The PDK used here is IHP SG13G2 with a modified .lib file: the timing, capacitance and power values were changed, while the .lef, .gds and wire RC files are unchanged. All results below are for the modified .lib, and differ from what the original PDK gives.

==> config.mk <==
export PLATFORM = ihp-sg13g2
export DESIGN_NAME = mclaurin_result_fifo
export DESIGN_NICKNAME = d
export VERILOG_FILES = /design/src/rtl/mclaurin_result_fifo.sv
export SDC_FILE = /design/constraint.sdc
export NUM_CORES = 1
export LEC_CHECK = 0
export ABC_AREA = 1
export BUFFER_PORTS_ARGS = -buffer_cell sg13g2_buf_2
export CORE_MARGIN = 20
export CORE_UTILIZATION = 30
export CTS_BUF_LIST = sg13g2_buf_8
export DETAILED_ROUTE_END_ITERATION = 16
export LIB_FILES = /design/modified/sg13g2_stdcell_typ_1p20V_25C.lib
export REMOVE_ABC_BUFFERS = 1
export SLEW_MARGIN = 10
export SYNTH_ARGS = -nofsm -noshare
export SYNTH_HDL_FRONTEND = slang
export SYNTH_SLANG_ARGS = --single-unit
==> constraint.sdc <==
create_clock -name clk -period 1.6 [get_ports clk]
set_input_delay 0.16 -clock clk [delete_from_list [all_inputs] [get_ports clk]]
set_output_delay 0.16 -clock clk [all_outputs]
set_load 0.05 [all_outputs]
==> src/rtl/mclaurin_result_fifo.sv <==
// rtl/mclaurin_result_fifo.sv - FWFT result FIFO with drop/overflow statistics for the McLaurin pipeline
// Optional feature macro: MCL_RESULT_SAT_EN (store overflowed results as all-ones).
module mclaurin_result_fifo #(
  parameter int DATA_W = 32,
  parameter int DEPTH  = 8,
  parameter int CNT_W  = 16
) (
  input  logic                     clk,
  input  logic                     reset,
  input  logic                     in_valid,
  input  logic [DATA_W-1:0]        in_y,
  input  logic                     in_ovf,
  output logic                     out_valid,
  input  logic                     out_ready,
  output logic [DATA_W-1:0]        out_y,
  output logic                     out_ovf,
  output logic                     full,
  output logic                     empty,
  output logic [$clog2(DEPTH):0]   level,
  output logic [CNT_W-1:0]         drop_cnt,
  output logic [CNT_W-1:0]         ovf_cnt
);

  localparam int PTR_W = $clog2(DEPTH);
  localparam int LVL_W = PTR_W + 1;

  logic [DATA_W-1:0] mem_y   [DEPTH];
  logic              mem_ovf [DEPTH];
  logic [PTR_W-1:0]  wr_ptr;
  logic [PTR_W-1:0]  rd_ptr;
  logic [PTR_W-1:0]  rd_next;
  logic [DATA_W-1:0] wdata;
  logic              pop;
  logic              push;
  logic              drop;
  logic              head_from_input;
  logic              head_from_mem;

`ifdef MCL_RESULT_SAT_EN
  assign wdata = in_ovf ? {DATA_W{1'b1}} : in_y;
`else
  assign wdata = in_y;
`endif

  assign full      = (level == LVL_W'(DEPTH));
  assign empty     = (level == '0);
  assign out_valid = ~empty;
  assign pop       = out_valid & out_ready;
  assign push      = in_valid & (~full | pop);
  assign drop      = in_valid & full & ~pop;
  assign rd_next   = rd_ptr + PTR_W'(1);

  // The head register is refilled from the input when the FIFO is (or is about
  // to become) otherwise empty, else from the entry behind the popped head.
  assign head_from_input = push & (empty | (pop & (level == LVL_W'(1))));
  assign head_from_mem   = pop & (level > LVL_W'(1));

  always_ff @(posedge clk) begin
    if (push) begin
      mem_y[wr_ptr]   <= wdata;
      mem_ovf[wr_ptr] <= in_ovf;
    end
  end

  always_ff @(posedge clk or negedge reset) begin
    if (!reset) begin
      wr_ptr   <= '0;
      rd_ptr   <= '0;
      level    <= '0;
      out_y    <= '0;
      out_ovf  <= 1'b0;
      drop_cnt <= '0;
      ovf_cnt  <= '0;
    end else begin
      if (push) wr_ptr <= wr_ptr + PTR_W'(1);
      if (pop)  rd_ptr <= rd_next;

      case ({push, pop})
        2'b10:   level <= level + LVL_W'(1);
        2'b01:   level <= level - LVL_W'(1);
        default: level <= level;
      endcase

      if (head_from_input) begin
        out_y   <= wdata;
        out_ovf <= in_ovf;
      end else if (head_from_mem) begin
        out_y   <= mem_y[rd_next];
        out_ovf <= mem_ovf[rd_next];
      end

      // Statistics saturate rather than wrap.
      if (drop && (drop_cnt != {CNT_W{1'b1}}))
        drop_cnt <= drop_cnt + CNT_W'(1);
      if (push && in_ovf && (ovf_cnt != {CNT_W{1'b1}}))
        ovf_cnt <= ovf_cnt + CNT_W'(1);
    end
  end

endmodule

==> ihp-sg13g2_excerpts/config.mk <==
# Excerpt of ihp-sg13g2/config.mk
# The design's config.mk overrides what is set with ?=.
export DONT_USE_CELLS += \
sg13g2_lgcp_1 \
sg13g2_sighold \
sg13g2_slgcp_1 \
sg13g2_dfrbp_2
export CORE_MARGIN ?= 17.5
export PLACE_DENSITY ?= 0.65
export MIN_ROUTING_LAYER    ?= Metal2
export MAX_ROUTING_LAYER    ?= Metal5
==> ihp-sg13g2_excerpts/tech.lef <==
# Excerpt of ihp-sg13g2/lef/sg13g2_tech.lef
LAYER Metal1
  TYPE ROUTING ;
  DIRECTION HORIZONTAL ;
  PITCH 0.42 ;
  WIDTH 0.16 ;
END Metal1
LAYER Metal2
  TYPE ROUTING ;
  DIRECTION VERTICAL ;
  PITCH 0.48 ;
  WIDTH 0.20 ;
END Metal2
LAYER Metal3
  TYPE ROUTING ;
  DIRECTION HORIZONTAL ;
  PITCH 0.42 ;
  WIDTH 0.20 ;
END Metal3
LAYER Metal4
  TYPE ROUTING ;
  DIRECTION VERTICAL ;
  PITCH 0.48 ;
  WIDTH 0.20 ;
END Metal4
LAYER Metal5
  TYPE ROUTING ;
  DIRECTION HORIZONTAL ;
  PITCH 0.42 ;
  WIDTH 0.20 ;
END Metal5
# Excerpt of ihp-sg13g2/lef/sg13g2_stdcell.lef
SITE CoreSite
  CLASS CORE ;
  SIZE 0.48 BY 3.78 ;
END CoreSite
==> ihp-sg13g2_excerpts/setRC.tcl <==
# Excerpt of ihp-sg13g2/setRC.tcl
# kohm/um and pF/um, for estimates until the routed wires are extracted.
set_layer_rc -layer Metal2 -resistance 2.53519E-03 -capacitance 1.69121E-04
set_layer_rc -layer Metal3 -resistance 1.54329E-03 -capacitance 1.82832E-04
set_layer_rc -layer Metal4 -resistance 6.31424E-04 -capacitance 1.66454E-04
set_layer_rc -layer Metal5 -resistance 6.84051E-04 -capacitance 8.57431E-05
set_wire_rc -signal -resistance 2.07259E-03 -capacitance 1.73072E-04
set_wire_rc -clock -resistance 2.48603E-03 -capacitance 1.44812E-04
==> ihp-sg13g2_excerpts/modified/cells.lib <==
/* Modified .lib (not the original IHP SG13G2 values) */
/* Excerpt of the modified library that the flow read. Cells: for some kinds of gate, the type with
   the most total area after synthesis of the first run. It also covers part of the worst setup path
   after layout of the first run. Some of that path's arcs have their delay table, with only the
   index points near the path's slews and loads. The other tables are samples, cut to their first
   index points. Other cells, attributes and tables are omitted. */
/* /design/modified/sg13g2_stdcell_typ_1p20V_25C.lib (modified) */
library (sg13g2_stdcell_typ_1p20V_25C) {
  delay_model : table_lookup;
  capacitive_load_unit (1,pf);
  leakage_power_unit : "1pW";
  time_unit : "1ns";
  voltage_unit : "1V";
  nom_voltage : 1.2;
  power_lut_template (POWER_7x7ds1) {
    variable_1 : input_transition_time;
    variable_2 : total_output_net_capacitance;
  }
  lu_table_template (TIMING_DELAY_7x7ds1) {
    variable_1 : input_net_transition;
    variable_2 : total_output_net_capacitance;
  }
  power_lut_template (passive_POWER_7x1ds1) {
    variable_1 : input_transition_time;
  }
  cell (sg13g2_a21oi_1) {
    area : 9.072;
    cell_leakage_power : 69.831;
    pin (Y) {
      direction : "output";
      function : "!((A1*A2)+B1)";
      max_capacitance : 0.3;
      timing () {
        related_pin : "A1";
        timing_sense : negative_unate;
        timing_type : combinational;
        cell_rise (TIMING_DELAY_7x7ds1) {
          index_1 ("0.0186, 0.0966, 0.174");
          index_2 ("0.001, 0.0234, 0.039");
          values ( \
            "0.0647361, 0.24661, 0.370856", \
            "0.100254, 0.291404, 0.416234", \
            "0.119697, 0.329064, 0.455483" \
          );
        }
      }
      internal_power () {
        related_pin : "B1";
        rise_power (POWER_7x7ds1) {
          index_1 ("0.0186, 0.0966, 0.174");
          index_2 ("0.001, 0.0234");
          values ( \
            "0.00370403, 0.00444306", \
            "0.00360585, 0.00403202", \
            "0.0038602, 0.00390558" \
          );
        }
      }
    }
    pin (A1) {
      direction : "input";
      capacitance : 0.00229058;
    }
    pin (A2) {
      direction : "input";
      capacitance : 0.00231761;
    }
    pin (B1) {
      direction : "input";
      capacitance : 0.0021875;
    }
  }
  cell (sg13g2_and3_1) {
    area : 12.7008;
    cell_leakage_power : 152.528;
    pin (X) {
      direction : "output";
      function : "(A*B*C)";
      max_capacitance : 0.3;
      timing () {
        related_pin : "A";
        timing_sense : positive_unate;
        timing_type : combinational;
        cell_rise (TIMING_DELAY_7x7ds1) {
          index_1 ("0.0186, 0.0966");
          index_2 ("0.001, 0.0234, 0.039");
          values ( \
            "0.123164, 0.226746, 0.286975", \
            "0.166729, 0.271011, 0.331635" \
          );
        }
      }
    }
    pin (A) {
      direction : "input";
      capacitance : 0.00197786;
    }
    pin (B) {
      direction : "input";
      capacitance : 0.00196124;
    }
    pin (C) {
      direction : "input";
      capacitance : 0.00196753;
    }
  }
  cell (sg13g2_buf_1) {
    area : 7.2576;
    cell_leakage_power : 104.801;
    pin (X) {
      direction : "output";
      function : "A";
      max_capacitance : 0.3;
      timing () {
        related_pin : "A";
        timing_sense : positive_unate;
        timing_type : combinational;
        cell_rise (TIMING_DELAY_7x7ds1) {
          index_1 ("0.0186, 0.0966, 0.174");
          index_2 ("0.001, 0.0234, 0.039");
          values ( \
            "0.0437368, 0.101477, 0.139824", \
            "0.0730174, 0.131321, 0.16973", \
            "0.0913334, 0.150286, 0.188622" \
          );
        }
      }
    }
    pin (A) {
      direction : "input";
      capacitance : 0.00217285;
    }
  }
  cell (sg13g2_dfrbpq_1) {
    area : 48.9888;
    cell_leakage_power : 357.361;
    pin (Q) {
      direction : "output";
      function : "IQ";
      max_capacitance : 0.3;
      timing () {
        related_pin : "CLK";
        timing_sense : non_unate;
        timing_type : rising_edge;
        cell_rise (TIMING_DELAY_7x7ds1) {
          index_1 ("0.0186, 0.0966");
          index_2 ("0.001, 0.0234, 0.039");
          values ( \
            "0.121923, 0.172814, 0.2066", \
            "0.151229, 0.202568, 0.236445" \
          );
        }
      }
    }
    pin (CLK) {
      direction : "input";
      capacitance : 0.0026035;
      internal_power () {
        rise_power (passive_POWER_7x1ds1) {
          index_1 ("0.0186, 0.0966");
          values ( \
            "0.0160179, 0.0154577" \
          );
        }
      }
    }
    pin (D) {
      direction : "input";
      capacitance : 0.00133444;
    }
    pin (RESET_B) {
      direction : "input";
      capacitance : 0.00478146;
    }
    ff (IQ,IQN) {
      clear : "RESET_B'";
      clocked_on : "CLK";
      next_state : "D";
    }
  }
  cell (sg13g2_inv_1) {
    area : 5.4432;
    cell_leakage_power : 51.0326;
    pin (Y) {
      direction : "output";
      function : "!(A)";
      max_capacitance : 0.3;
      timing () {
        related_pin : "A";
        timing_sense : negative_unate;
        timing_type : combinational;
        cell_rise (TIMING_DELAY_7x7ds1) {
          index_1 ("0.0186, 0.0966, 0.174");
          index_2 ("0.001, 0.0234, 0.039");
          values ( \
            "0.0222099, 0.0916887, 0.138388", \
            "0.0430201, 0.137569, 0.186129", \
            "0.053416, 0.173912, 0.228136" \
          );
        }
      }
    }
    pin (A) {
      direction : "input";
      capacitance : 0.00309685;
    }
  }
  cell (sg13g2_nand2_2) {
    area : 10.8864;
    pin (Y) {
      direction : "output";
      function : "!(A*B)";
      max_capacitance : 0.6;
      timing () {
        related_pin : "A";
        timing_sense : negative_unate;
        timing_type : combinational;
        cell_fall (TIMING_DELAY_7x7ds1) {
          index_1 ("0.0186, 0.0966");
          index_2 ("0.001, 0.0468");
          values ( \
            "0.0247055, 0.114353", \
            "0.0433111, 0.151198" \
          );
        }
      }
    }
    pin (A) {
      direction : "input";
      capacitance : 0.00503246;
    }
    pin (B) {
      direction : "input";
      capacitance : 0.00514182;
    }
  }
  cell (sg13g2_nand3_1) {
    area : 9.072;
    cell_leakage_power : 86.313;
    pin (Y) {
      direction : "output";
      function : "!(A*B*C)";
      max_capacitance : 0.3;
      timing () {
        related_pin : "A";
        timing_sense : negative_unate;
        timing_type : combinational;
        cell_fall (TIMING_DELAY_7x7ds1) {
          index_1 ("0.0186, 0.0966, 0.174, 0.3294");
          index_2 ("0.001, 0.0234");
          values ( \
            "0.0390973, 0.160416", \
            "0.0617843, 0.193202", \
            "0.0762135, 0.224573", \
            "0.0962499, 0.276974" \
          );
        }
      }
    }
    pin (A) {
      direction : "input";
      capacitance : 0.00259179;
    }
    pin (B) {
      direction : "input";
      capacitance : 0.00270854;
    }
    pin (C) {
      direction : "input";
      capacitance : 0.00268125;
    }
  }
  cell (sg13g2_nor2_1) {
    area : 7.2576;
    cell_leakage_power : 73.8019;
    pin (Y) {
      direction : "output";
      function : "!(A+B)";
      max_capacitance : 0.3;
      timing () {
        related_pin : "A";
        timing_sense : negative_unate;
        timing_type : combinational;
        cell_rise (TIMING_DELAY_7x7ds1) {
          index_1 ("0.0186, 0.0966");
          index_2 ("0.001, 0.0234, 0.039");
          values ( \
            "0.0335583, 0.138334, 0.210157", \
            "0.0524885, 0.163232, 0.235297" \
          );
        }
      }
      internal_power () {
        related_pin : "B";
        rise_power (POWER_7x7ds1) {
          index_1 ("0.0186, 0.0966, 0.174");
          index_2 ("0.001, 0.0234, 0.039");
          values ( \
            "0.00356407, 0.00423069, 0.00423469", \
            "0.00343097, 0.00382655, 0.00388322", \
            "0.00367683, 0.00379126, 0.00382164" \
          );
        }
      }
    }
    pin (A) {
      direction : "input";
      capacitance : 0.00255417;
    }
    pin (B) {
      direction : "input";
      capacitance : 0.00245201;
    }
  }
  cell (sg13g2_nor3_2) {
    area : 16.3296;
    pin (Y) {
      direction : "output";
      function : "!(A+B+C)";
      max_capacitance : 0.6;
      timing () {
        related_pin : "C";
        timing_sense : negative_unate;
        timing_type : combinational;
        cell_rise (TIMING_DELAY_7x7ds1) {
          index_1 ("0.0186, 0.0966, 0.174");
          index_2 ("0.001, 0.0468");
          values ( \
            "0.0370383, 0.202821", \
            "0.0556219, 0.226271", \
            "0.0670329, 0.250758" \
          );
        }
      }
    }
    pin (A) {
      direction : "input";
      capacitance : 0.00483814;
    }
    pin (B) {
      direction : "input";
      capacitance : 0.00483151;
    }
    pin (C) {
      direction : "input";
      capacitance : 0.00468035;
    }
  }
  cell (sg13g2_o21ai_1) {
    area : 9.072;
    cell_leakage_power : 98.7792;
    pin (Y) {
      direction : "output";
      function : "!((A1+A2)*B1)";
      max_capacitance : 0.3;
      timing () {
        related_pin : "A1";
        timing_sense : negative_unate;
        timing_type : combinational;
        cell_rise (TIMING_DELAY_7x7ds1) {
          index_1 ("0.0186, 0.0966, 0.174");
          index_2 ("0.001, 0.0234, 0.039");
          values ( \
            "0.0668415, 0.223627, 0.330984", \
            "0.0953483, 0.256032, 0.363672", \
            "0.113884, 0.283765, 0.391799" \
          );
        }
      }
    }
    pin (A1) {
      direction : "input";
      capacitance : 0.00266352;
    }
    pin (A2) {
      direction : "input";
      capacitance : 0.00263907;
    }
    pin (B1) {
      direction : "input";
      capacitance : 0.00253561;
    }
  }
  cell (sg13g2_tiehi) {
    area : 7.2576;
    cell_leakage_power : 30.1944;
    pin (L_HI) {
      direction : "output";
      function : "1";
    }
  }
  cell (sg13g2_xnor2_1) {
    area : 14.5152;
    cell_leakage_power : 144.128;
    pin (Y) {
      direction : "output";
      function : "!(A^B)";
      max_capacitance : 0.3;
      timing () {
        related_pin : "A";
        timing_sense : non_unate;
        timing_type : combinational;
        cell_rise (TIMING_DELAY_7x7ds1) {
          index_1 ("0.0186, 0.0966");
          index_2 ("0.001, 0.0234, 0.039");
          values ( \
            "0.0636434, 0.218106, 0.323326", \
            "0.0958672, 0.255742, 0.361388" \
          );
        }
      }
    }
    pin (A) {
      direction : "input";
      capacitance : 0.00517205;
    }
    pin (B) {
      direction : "input";
      capacitance : 0.00468125;
    }
  }
}
Results with the modified .lib:
### The excerpt's cells in the synthesized netlist of the first run

Cells by type
* dfrbpq_1: count 339, area of all instances 16607.2 µm²
* a21oi_1: count 265, area of all instances 2404.1 µm²
* nor2_1: count 330, area of all instances 2395.0 µm²
* nand3_1: count 122, area of all instances 1106.8 µm²
* buf_1: count 79, area of all instances 573.4 µm²
* inv_1: count 80, area of all instances 435.5 µm²
* xnor2_1: count 17, area of all instances 246.8 µm²
* nor3_2: count 12, area of all instances 196.0 µm²
* o21ai_1: count 15, area of all instances 136.1 µm²
* nand2_2: count 4, area of all instances 43.5 µm²
* and3_1: count 1, area of all instances 12.7 µm²
* tiehi: count 1, area of all instances 7.3 µm²
* types not in the excerpt (13): count 354, area of all instances 3427.6 µm²
* all cells: count 1619, area of all instances 27591.8 µm²

### Cell delays on the worst setup path of the routed design of the first run

Loads are pin plus wire capacitance. Wire resistance can move a delay away from a plain table lookup.

* path kind: register to register
* clock arrival at the launching flip-flop: 0.2542 ns

Arcs
* dfrbpq_1: timing arc CLK to Q, transitions rise to rise, wire delay to the input 0.0000 ns, input transition 0.0293 ns, fanout 4, load capacitance 0.0212 pF, cell delay 0.1718 ns, arrival at the output 0.4260 ns
* nand2_2: timing arc B to Y, transitions rise to fall, wire delay to the input 0.0003 ns, input transition 0.0728 ns, fanout 3, load capacitance 0.0142 pF, cell delay 0.0724 ns, arrival at the output 0.4986 ns
* nor3_2: timing arc C to Y, transitions fall to rise, wire delay to the input 0.0001 ns, input transition 0.0542 ns, fanout 5, load capacitance 0.0256 pF, cell delay 0.1355 ns, arrival at the output 0.6342 ns
* nand3_1: timing arc A to Y, transitions rise to fall, wire delay to the input 0.0002 ns, input transition 0.1521 ns, fanout 2, load capacitance 0.0110 pF, cell delay 0.1363 ns, arrival at the output 0.7707 ns
* nor3_2: timing arc C to Y, transitions fall to rise, wire delay to the input 0.0000 ns, input transition 0.1138 ns, fanout 2, load capacitance 0.0074 pF, cell delay 0.0824 ns, arrival at the output 0.8532 ns
* nand3_1: timing arc A to Y, transitions rise to fall, wire delay to the input 0.0001 ns, input transition 0.0753 ns, fanout 2, load capacitance 0.0144 pF, cell delay 0.1326 ns, arrival at the output 0.9859 ns
* nor3_2: timing arc C to Y, transitions fall to rise, wire delay to the input 0.0002 ns, input transition 0.1270 ns, fanout 2, load capacitance 0.0118 pF, cell delay 0.1014 ns, arrival at the output 1.0876 ns
* nand2_2: timing arc A to Y, transitions rise to fall, wire delay to the input 0.0001 ns, input transition 0.0953 ns, fanout 2, load capacitance 0.0112 pF, cell delay 0.0668 ns, arrival at the output 1.1545 ns
* nor3_2: timing arc C to Y, transitions fall to rise, wire delay to the input 0.0001 ns, input transition 0.0496 ns, fanout 4, load capacitance 0.0168 pF, cell delay 0.1022 ns, arrival at the output 1.2568 ns
* buf_1: timing arc A to X, transitions rise to rise, wire delay to the input 0.0003 ns, input transition 0.1104 ns, fanout 4, load capacitance 0.0126 pF, cell delay 0.1064 ns, arrival at the output 1.3635 ns
* buf_1: timing arc A to X, transitions rise to rise, wire delay to the input 0.0001 ns, input transition 0.0539 ns, fanout 8, load capacitance 0.0310 pF, cell delay 0.1332 ns, arrival at the output 1.4969 ns
* nor3_1: timing arc C to Y, transitions rise to fall, wire delay to the input 0.0006 ns, input transition 0.1160 ns, fanout 1, load capacitance 0.0036 pF, cell delay 0.0475 ns, arrival at the output 1.5450 ns
* nor2_1: timing arc A to Y, transitions fall to rise, wire delay to the input 0.0000 ns, input transition 0.0329 ns, fanout 1, load capacitance 0.0040 pF, cell delay 0.0510 ns, arrival at the output 1.5960 ns

* data arrival time: 1.5961 ns
* data required time: 1.7621 ns
* setup slack: 0.1660 ns

Results with the modified .lib:
==> results of run 1 <==
-- power by group through the flow --
stage / registers [uW] / clock network, uW / logic [uW]
after global routing: 26400 / 5110 / 11200
after global placement: 26100 / 0 / 9930
after floorplan: 26900 / 0 / 5980
after detailed placement: 26200 / 0 / 10100
final: 26100 / 4760 / 10100
after CTS: 26100 / 4830 / 10200
-- sequential cells by signal, indices dropped and copies added, names as in the netlist --
| signal | count |
|---|---|
| wr_ptr | 3 |
| level | 4 |
| out_y | 32 |
| ovf_cnt | 16 |
| rd_ptr | 3 |
| out_ovf | 1 |
| drop_cnt | 16 |
| mem_y | 256 |
| mem_ovf | 8 |
-- metrics by stage --
| stage | TNS (ps) | cell area, um^2 | cells | power, uW | hold slack, ps |
|---|---|---|---|---|---|
| final | 0 | 32400 | 2131 | 40900 | 63.9 |
| after global routing | 0 | 32400 | 2131 | 42700 | 35.4 |
| after CTS | 0 | 32400 | 2131 | 41100 | 25.4 |
| after detailed placement | 0 | 31000 | 2071 | 36300 | 232 |
| after global placement | 0 | 31000 | 2071 | 36000 | 223 |
| after floorplan | -105660 | 28600 | 1766 | 32900 | 214 |
-- kinds of logic after synthesis --
logic type	after synthesis	synth area share [%]
flip-flops	339	60.2
AO/OA/AOI/OAI	418	14.6
XOR/XNOR	23	1.21
other	1	0.0263
AND/OR/NAND/NOR	642	18.9
buffers and inverters	196	5.02
-- layout by cell type, fill, tap and decap left out --
cell type  netlist  routed
and2_1           1       1
buf_1           79     177
buf_8            2      60
nor3_2          12      12
nor2_2          26      28
a21oi_1        265     265
inv_1           80      82
nor2_1         330     328
nand4_1          6       6
xor2_1           6       6
a22oi_1        138     138
o21ai_1         15      15
xnor2_1         17      17
nand2_2          4       4
buf_2           33     126
nor4_1           2       2
nand2b_1         6       6
nand3_1        122     122
nand2_1         90      90
dfrbpq_1       339     339
nor3_1          36      36
nor2b_1          6       6
and3_1           1       1
tiehi            1     264
-- per-layer routing --
metal / track usage, % / vias up / wire length, um
Metal1: - / 6568 / -
Metal2: 14.4 / 5595 / 29000
Metal3: 10.6 / 171 / 26400
Metal4: 0.00719 / 0 / 914
Metal5: 0 / - / 0
-- final cells by class --
type	count	area share, %
multi-input combinational	1083	29.6
sequential	339	51.2
timing repair buffer	305	7.63
clock inverter	2	0.0336
inverter	80	1.34
clock buffer	58	4.22
tie	264	5.91
-- timing repair --
action	CTS	global route
hold buffers	0	0
resized for setup	0	3
endpoints found under the hold margin	0	0
setup endpoints to repair	0	15
-- worst register-to-register path, delay by kind of cell (launching register included) --
family / cells / stage delay (ps)
AND/OR/NAND/NOR: 10 / 930
buffers and inverters: 2 / 240
flip-flops: 1 / 170
-- final timing paths --
check | startpoint | end | cells after the start
min reg2reg | drop_cnt[3]$_DFFE_PN0P_ | drop_cnt[3]$_DFFE_PN0P_ | 2
max | drop_cnt[1]$_DFFE_PN0P_ | drop_cnt[1]$_DFFE_PN0P_ | 12
max in group asynchronous | reset | out_y[10]$_DFFE_PN0P_ | 3
min | in_y[17] | mem_y[3][17]$_DFFE_PP_ | 3
min in group asynchronous | reset | ovf_cnt[13]$_DFFE_PN0P_ | 1
max reg2reg | drop_cnt[1]$_DFFE_PN0P_ | drop_cnt[1]$_DFFE_PN0P_ | 12
==> results.sh, run 1 <==
export IMPL_via_count=12300
export IMPL_synth_seq_area_share_pct=60.2
export IMPL_setup_viol=0
export IMPL_dieArea_um2=118000
export IMPL_slowest_stage="dfrbpq_1"
export IMPL_crit_buf_inv=2
export IMPL_relSlewSlack_pct=88.3
export IMPL_end_kind="flop"
export IMPL_grt_pass1_vias=12900
export IMPL_cp_required_ps=1760
export IMPL_place_gp_congestion=0.481
export IMPL_drt_initial_drc_count=488
export IMPL_multi_input_area_um2=9610
export IMPL_cts_buffers=52
export IMPL_power_internal_uw=31900
export IMPL_drive_gt1_share_pct=10.8
export IMPL_gr_total_overflow=0
export IMPL_path_cells="nand2_2 -> nor3_2 -> nand3_1 -> nor3_2 -> nand3_1 -> nor3_2 -> nand2_2 -> nor3_2 -> buf_1 -> buf_1 -> nor3_1 -> nor2_1"
export IMPL_firstDrtPassIters=4
export IMPL_worst_pin_slew_ps=293
export IMPL_grt_pass1_wl_mm=87.6
export IMPL_yosysUniqueCellTypes=25
export IMPL_combPwrFrac_pct=24.7
export IMPL_synth_area_top_cells="dfrbpq_1 (60%), a21oi_1 (8.7%), nor2_1 (8.7%), a22oi_1 (5.4%), nand3_1 (4.0%)"
export IMPL_avgRoutedWirePerCell_um=26.4
export IMPL_worstPathArrival_ps=1600
export IMPL_hpwlAfterDp_mm=43.7
export IMPL_drcViolationCount=0
export IMPL_p_seq_share_pct=63.7
export IMPL_synthCells=1619
export IMPL_grt_max_degree=9
export IMPL_dieHeight_um=343
export IMPL_cts_clk_slew_worst_paths_ps=30
export IMPL_htreeDepth=3
export IMPL_fin_nets=2162
export IMPL_n_tap_cell=0
export IMPL_clockRootBuffer="buf_8"
export IMPL_port_buffers=108
export IMPL_synth_avg_cell_area_um2=17.0
export IMPL_cts_tree="done"
export IMPL_drv_fanout=0
export IMPL_fin_skew_ps=9.82
export IMPL_min_period_over_period_pct=89.6
export IMPL_cts_sinks=339
export IMPL_cap_violations=0
export IMPL_synthTopCellsByCount="dfrbpq_1 (339), nor2_1 (330), a21oi_1 (265)"
export IMPL_ioPinCount=109
export IMPL_cts_setup_buffers=0
export IMPL_max_freq_ghz=0.697
export IMPL_crit_top_cell="nor3_2"
export IMPL_synth_seq_cells=339
export IMPL_clock_path_buffers=3
export IMPL_p_leak_uw=2.05
export IMPL_power_switching_uw=9030
export IMPL_slowest_delay_ps=170
export IMPL_initial_core_util_pct=30.5
export IMPL_path_max_fanout=8
export IMPL_swShare_pct=22.1
export IMPL_core_area_um2=90400
export IMPL_n_antenna_cell=0
export IMPL_yosys_area_top_type="dfrbpq_1"
export IMPL_min_period_ps=1430
export IMPL_synth_area_um2=27600
export IMPL_die_w_um=343
export IMPL_grt_setup_unrepaired="false"
export IMPL_grt_usage_pct=6.18
export IMPL_cp_start_kind="flop"
export IMPL_status="finished, final reports clean"
export IMPL_antenna_found_initial=0
export IMPL_viasPerCell=5.79
export IMPL_layout_setup_ws_ps=166
export IMPL_ant_nets=0
export IMPL_yosys_warnings=1
export IMPL_rrSetupSlack_ps=170
export IMPL_crit_family="simple AND/OR/NAND/NOR gates"
export IMPL_routed_wl_mm=56.3
export IMPL_finish_utilization_pct=35.8
export IMPL_yosysMostFrequentCell="dfrbpq_1"
export IMPL_place_ws_ps=133
export IMPL_hold_viol=0
export IMPL_path_class="flop to flop"
export IMPL_clkPwrFrac_pct=11.6
export IMPL_peakVddDrop_mv=26.7
export IMPL_fillers=5829
export IMPL_row_count=79
export IMPL_min_path_type="input port to flop"
export IMPL_synth_top_cell_area_share_pct=60.2
export IMPL_syn2layout_area_growth_pct=17.5
export IMPL_powerDensity_nw_per_um2=1260
export IMPL_seqCellArea_um2=16600
export IMPL_ys_flop_type="dfrbpq_1"
export IMPL_slew_viol_final=0
export IMPL_clkLatencyLatePin_ps=260
No activity file was read; power rests on OpenSTA's default activity.
==> run 2: changes to the inputs <==
--- a/config.mk
+++ b/config.mk
@@ -7,11 +7,14 @@
 export LEC_CHECK = 0
 export ABC_AREA = 1
 export BUFFER_PORTS_ARGS = -buffer_cell sg13g2_buf_2
+export CELL_PAD_IN_SITES_DETAIL_PLACEMENT = 2
+export CELL_PAD_IN_SITES_GLOBAL_PLACEMENT = 2
 export CORE_MARGIN = 20
 export CORE_UTILIZATION = 30
 export CTS_BUF_LIST = sg13g2_buf_8
 export DETAILED_ROUTE_END_ITERATION = 16
 export LIB_FILES = /design/modified/sg13g2_stdcell_typ_1p20V_25C.lib
+export PLACE_DENSITY_LB_ADDON = 0.1
 export REMOVE_ABC_BUFFERS = 1
 export SLEW_MARGIN = 10
 export SYNTH_ARGS = -nofsm -noshare
Results with the modified .lib:
==> run 2 against run 1 <==
Clock power rose by 2%; global-route usage increased by 1.3 points; non-clock buffer count is 1 lower; combinational power increased by 4%; critical path depth shrank 2; via count fell by 0.43%; final cell count about the same; highest routed layer is now Metal5.
==> results.sh, run 2 (synthesis gave the netlist of run 1 again) <==
export IMPL_end_kind="flop"
export IMPL_htreeDepth=3
export IMPL_relSlewSlack_pct=88.4
export IMPL_gr_total_overflow=0
export IMPL_min_period_ps=1420
export IMPL_initial_core_util_pct=30.5
export IMPL_firstDrtPassIters=4
export IMPL_placed_area_um2=31100
export IMPL_cts_clk_slew_worst_paths_ps=30
export IMPL_cts_sinks=339
export IMPL_fin_nets=2161
export IMPL_drv_fanout=0
export IMPL_cts_tree="done"
export IMPL_die_w_um=343
export IMPL_fin_skew_ps=9.60
export IMPL_rrSetupSlack_ps=180
export IMPL_startpoint="level[2]$_DFFE_PN0P_"
export IMPL_min_path_type="input port to flop"
export IMPL_whs_endpoint="mem_y[1][3]$_DFFE_PP_"
export IMPL_hpwlAfterDp_mm=51.2
export IMPL_final_cell_mix="dfrbpq_1 (339), nor2_1 (328), a21oi_1 (265)"
export IMPL_rr_worst_depth=10
export IMPL_place_gp_congestion=0.483
export IMPL_grt_usage_pct=7.47
export IMPL_clockRootBuffer="buf_8"
export IMPL_worst_pin_slew_ps=290
export IMPL_routed_wl_mm=67.8
export IMPL_hold_depth=3
export IMPL_grt_setup_unrepaired="false"
export IMPL_cts_hold_buffers=0
export IMPL_powerDensity_nw_per_um2=1270
export IMPL_hold_viol=0
export IMPL_peakVddDrop_mv=27.8
export IMPL_cp_required_ps=1780
export IMPL_drive_gt1_share_pct=11.7
export IMPL_final_common_cell="dfrbpq_1"
export IMPL_cap_violations=0
export IMPL_largest_register_ff_count=256
export IMPL_clock_path_buffers=3
export IMPL_n_tap_cell=0
export IMPL_cp_start_kind="flop"
export IMPL_hp_start="in_y[3]"
export IMPL_regToRegEndpoint="out_y[23]$_DFFE_PN0P_"
export IMPL_worstPathArrival_ps=1600
export IMPL_timing_rr_start="level[2]$_DFFE_PN0P_"
export IMPL_path_class="flop to flop"
export IMPL_dieArea_um2=118000
export IMPL_drt_initial_drc_count=371
export IMPL_largestRegisters="mem_y x256, out_y x32"
export IMPL_slew_viol_final=0
export IMPL_path_max_fanout=8
export IMPL_dieHeight_um=343
export IMPL_ant_nets=0
export IMPL_p_leak_uw=2.03
export IMPL_max_freq_ghz=0.704
export IMPL_antenna_found_initial=0
export IMPL_postLayoutCellArea_um2=32500
export IMPL_viasPerCell=5.77
export IMPL_cts_buffers=52
export IMPL_port_buffers=108
export IMPL_n_antenna_cell=0
export IMPL_min_period_over_period_pct=88.8
export IMPL_grt_pass1_vias=13900
export IMPL_setup_viol=0
export IMPL_avgRoutedWirePerCell_um=31.9
export IMPL_ioPinCount=109
export IMPL_drcViolationCount=0
export IMPL_grt_pass1_wl_mm=103
export IMPL_regMostFlops="mem_y"
export IMPL_syn2layout_area_growth_pct=17.9
export IMPL_status="finished, final reports clean"
export IMPL_clkLatencyLatePin_ps=270
export IMPL_core_area_um2=90400
export IMPL_row_count=79
export IMPL_via_count=12300
export IMPL_finish_utilization_pct=36.0
export IMPL_grt_max_degree=9
[run 2: worst max-delay path by stage]
| stage | slack (ps) | cells after the start | end |
|---|---|---|---|
| floorplan | -790 | 7 | out_y[30]$_DFFE_PN0P_ |
| global placement | -80 | 11 | out_y[12]$_DFFE_PN0P_ |
| detailed placement | -180 | 11 | out_y[23]$_DFFE_PN0P_ |
| CTS | 60 | 11 | out_y[23]$_DFFE_PN0P_ |
| global route | 4 | 11 | out_y[23]$_DFFE_PN0P_ |
| finish | 180 | 10 | out_y[23]$_DFFE_PN0P_ |
[run 2: layer usage]
layer / up-vias / wire length [um] / share of wire, % / track usage [%]
Metal4: 2 / 164 / 0.24 / 0
Metal5: - / 22 / 0.032 / 0
Metal3: 36 / 31300 / 46 / 12.8
Metal1: 6554 / - / - / -
Metal2: 5689 / 36300 / 54 / 17.6
[run 2: final cells by class]
type | count | area, um^2
repair buffers | 304 | 2610
multi-input cells | 1083 | 9610
tie cells | 264 | 1920
clock inverters | 2 | 16.3
inverters | 80 | 435
flip-flops and latches | 339 | 16600
clock buffers | 57 | 1340
fillers | 6212 | 57900
[run 2: where the power goes]
group,internal (uW),switching (uW)
Sequential,24600,1490
Clock,2670,2200
Combinational,4700,5760
Total,32000,9460
[run 2: through the flow]
step	hold WS, ps	setup WS, ps	instances	TNS, ps	total power, uW
floorplan	214	-793	1766	-105660	32900
global placement	225	-77.8	2068	-368	36500
detailed placement	231	-183	2068	-1460	36900
CTS	13.6	64.7	2127	0	41800
global route	13.3	4.11	2129	0	43500
finish	57.3	179	2129	0	41400
[run 2: timing repair]
item / 4_1_cts / 5_1_grt
resized for setup: 1 / 2
endpoints found under the hold margin: 0 / 0
setup buffers: 0 / 2
endpoints found under the setup margin: 22 / 25
pin swaps: 0 / 2
[run 2: worst max-delay path, stage by stage (launching register included)]
cell,delay (ps)
dfrbpq_1,170
nor3_1,160
inv_1,70
a21oi_1,110
nand2_1,60
inv_1,60
buf_2,180
buf_2,150
buf_1,170
a22oi_1,170
nand2_1,50
==> run 3: changes to the inputs <==
--- a/config.mk
+++ b/config.mk
@@ -12,7 +12,9 @@
 export CORE_MARGIN = 20
 export CORE_UTILIZATION = 30
 export CTS_BUF_LIST = sg13g2_buf_8
+export CTS_CLUSTER_SIZE = 6
 export DETAILED_ROUTE_END_ITERATION = 16
+export HOLD_SLACK_MARGIN = 0.06
 export LIB_FILES = /design/modified/sg13g2_stdcell_typ_1p20V_25C.lib
 export PLACE_DENSITY_LB_ADDON = 0.1
 export REMOVE_ABC_BUFFERS = 1
Results with the modified .lib:
==> run 3 against run 2 <==
Largest power group unchanged; non-clock buffer count rose by 32; clock power is 28% higher; highest routed layer is now Metal4; final area increased by 3.4%; die area stayed put; the flow now finishes with violations (max-fanout violations); register-to-register slack improved by 30 ps; critical endpoint is now out_y[6]$_DFFE_PN0P_.
==> results.sh, run 3 (synthesis gave the netlist of run 1 again) <==
export IMPL_cts_sinks=339
export IMPL_ioPinCount=109
export IMPL_cap_violations=0
export IMPL_cp_start_kind="flop"
export IMPL_die_w_um=343
export IMPL_fin_skew_ps=13.2
export IMPL_max_freq_ghz=0.720
export IMPL_cts_tree="done"
export IMPL_peakVddDrop_mv=39.7
export IMPL_port_buffers=108
export IMPL_cts_buffers=74
export IMPL_drt_initial_drc_count=326
export IMPL_hold_slack_ps=104
export IMPL_htreeDepth=4
export IMPL_hold_viol=0
export IMPL_grt_pass1_wl_mm=104
export IMPL_rr_worst_depth=10
export IMPL_crit_end="out_y[6]$_DFFE_PN0P_"
export IMPL_powerDensity_nw_per_um2=1270
export IMPL_path_class="flop to flop"
export IMPL_initial_core_util_pct=30.5
export IMPL_drcViolationCount=0
export IMPL_rrSetupSlack_ps=210
export IMPL_regMostFlops="mem_y"
export IMPL_worstPathArrival_ps=1610
export IMPL_combPwrFrac_pct=24.6
export IMPL_end_kind="flop"
export IMPL_grt_pass1_vias=14100
export IMPL_firstDrtPassIters=5
export IMPL_n_antenna_cell=0
export IMPL_final_common_cell="dfrbpq_1"
export IMPL_cp_required_ps=1820
export IMPL_wl_metal2_mm=36.4
export IMPL_grt_max_degree=17
export IMPL_clock_path_buffers=3
export IMPL_min_path_type="input port to flop"
export IMPL_clockRootBuffer="buf_8"
export IMPL_dieHeight_um=343
export IMPL_startpoint="rd_ptr[0]$_DFFE_PN0P_"
export IMPL_power_internal_uw=33200
export IMPL_setup_viol=0
export IMPL_drive_gt1_share_pct=12.5
export IMPL_postLayoutCellArea_um2=33600
export IMPL_antenna_found_initial=0
export IMPL_dr_wl_metal4_um=236
export IMPL_path_max_fanout=8
export IMPL_min_period_over_period_pct=86.8
export IMPL_ant_nets=0
export IMPL_n_tap_cell=0
export IMPL_timing_rr_start="rd_ptr[0]$_DFFE_PN0P_"
export IMPL_avgRoutedWirePerCell_um=31.5
export IMPL_row_count=79
export IMPL_viasPerCell=5.73
export IMPL_swShare_pct=22.7
export IMPL_status="complete, but fails checks"
export IMPL_clkPwrFrac_pct=14.5
export IMPL_syn2layout_area_growth_pct=21.9
export IMPL_gr_total_overflow=0
export IMPL_place_gp_congestion=0.483
export IMPL_min_period_ps=1390
export IMPL_relSlewSlack_pct=88.1
export IMPL_wl_metal3_mm=32.0
export IMPL_worst_pin_slew_ps=297
export IMPL_p_seq_share_pct=60.9
export IMPL_hpwlAfterDp_mm=51.2
export IMPL_drv_fanout=1
export IMPL_grt_usage_pct=7.69
export IMPL_final_cell_mix="dfrbpq_1 (339), nor2_1 (328), a21oi_1 (265)"
export IMPL_grt_setup_unrepaired="false"
export IMPL_via_count=12500
export IMPL_slew_viol_final=0
export IMPL_cts_clk_slew_worst_paths_ps=20
export IMPL_placed_area_um2=31100
export IMPL_dieArea_um2=118000
export IMPL_largestRegisters="mem_y x256, out_y x32"
export IMPL_power_switching_uw=9730
export IMPL_regToRegEndpoint="out_y[6]$_DFFE_PN0P_"
export IMPL_clkLatencyLatePin_ps=320
export IMPL_largest_register_ff_count=256
export IMPL_p_leak_uw=2.02
export IMPL_fin_nets=2215
export IMPL_core_area_um2=90400
export IMPL_routed_wl_mm=68.7
export IMPL_violations="max-fanout violations"
export IMPL_hp_start="in_y[25]"
## run 3: how the worst min path moves through the flow
stage | to | slack [ps] | cells after the start
after CTS | out_y[15]$_DFFE_PN0P_ | 80 | 3
after floorplan | wr_ptr[0]$_DFFE_PN0P_ | 210 | 2
after detailed placement | wr_ptr[0]$_DFFE_PN0P_ | 230 | 2
after global placement | drop_cnt[3]$_DFFE_PN0P_ | 230 | 2
after global routing | out_y[15]$_DFFE_PN0P_ | 80 | 3
final | out_y[25]$_DFFE_PN0P_ | 100 | 3
## run 3: area by class of cell
| type | count | area, um^2 |
|---|---|---|
| Clock buffer | 82 | 1930 |
| Timing Repair Buffer | 336 | 3140 |
| Tie cell | 264 | 1920 |
| Inverter | 80 | 435 |
| Fill cell | 6152 | 56800 |
| Multi-Input combinational cell | 1083 | 9610 |
| Sequential cell | 339 | 16600 |
## run 3: power by group through the flow
stage	sequential (uW)	combinational (uW)	clock, uW
2_1_floorplan	26900	5980	0
4_1_cts	26200	10700	6340
5_1_grt	26500	11800	6690
3_3_place_gp	26200	10300	0
6_report	26100	10600	6220
3_5_place_dp	26300	10600	0
## run 3: per-stage QoR
step	cells	TNS (ps)	total power [uW]	util, %	setup WS (ps)
final	2184	0	42900	37.2	212
after global routing	2184	0	45000	37.2	20.2
after CTS	2182	0	43200	37.1	81.6
after detailed placement	2068	-1460	36900	34.4	-183
after global placement	2068	-368	36500	34.4	-77.8
after floorplan	1766	-105660	32900	-	-793
## run 3: repair_timing
item | CTS | global route
endpoints found under the hold margin | 40 | 0
setup buffers | 0 | 2
pin swaps | 0 | 1
hold buffers | 32 | 0
setup endpoints to repair | 22 | 31
resized for setup | 1 | 4
## run 3: routing by layer
layer | track usage, % | part of all wire, %
Metal5 | 0 | 0
Metal4 | 0.0144 | 0.34
Metal3 | 13.0 | 47
Metal2 | 18.2 | 53
## run 3: worst max-delay path: stages, from the launching register on
cell and delay (ps):
dfrbpq_1 150, inv_1 80, nor2_1 90, nor2_1 40, nor2_1 160, inv_1 290, buf_4 160, buf_1 120
nand3_1 60, nand3_1 100, nand2_1 50
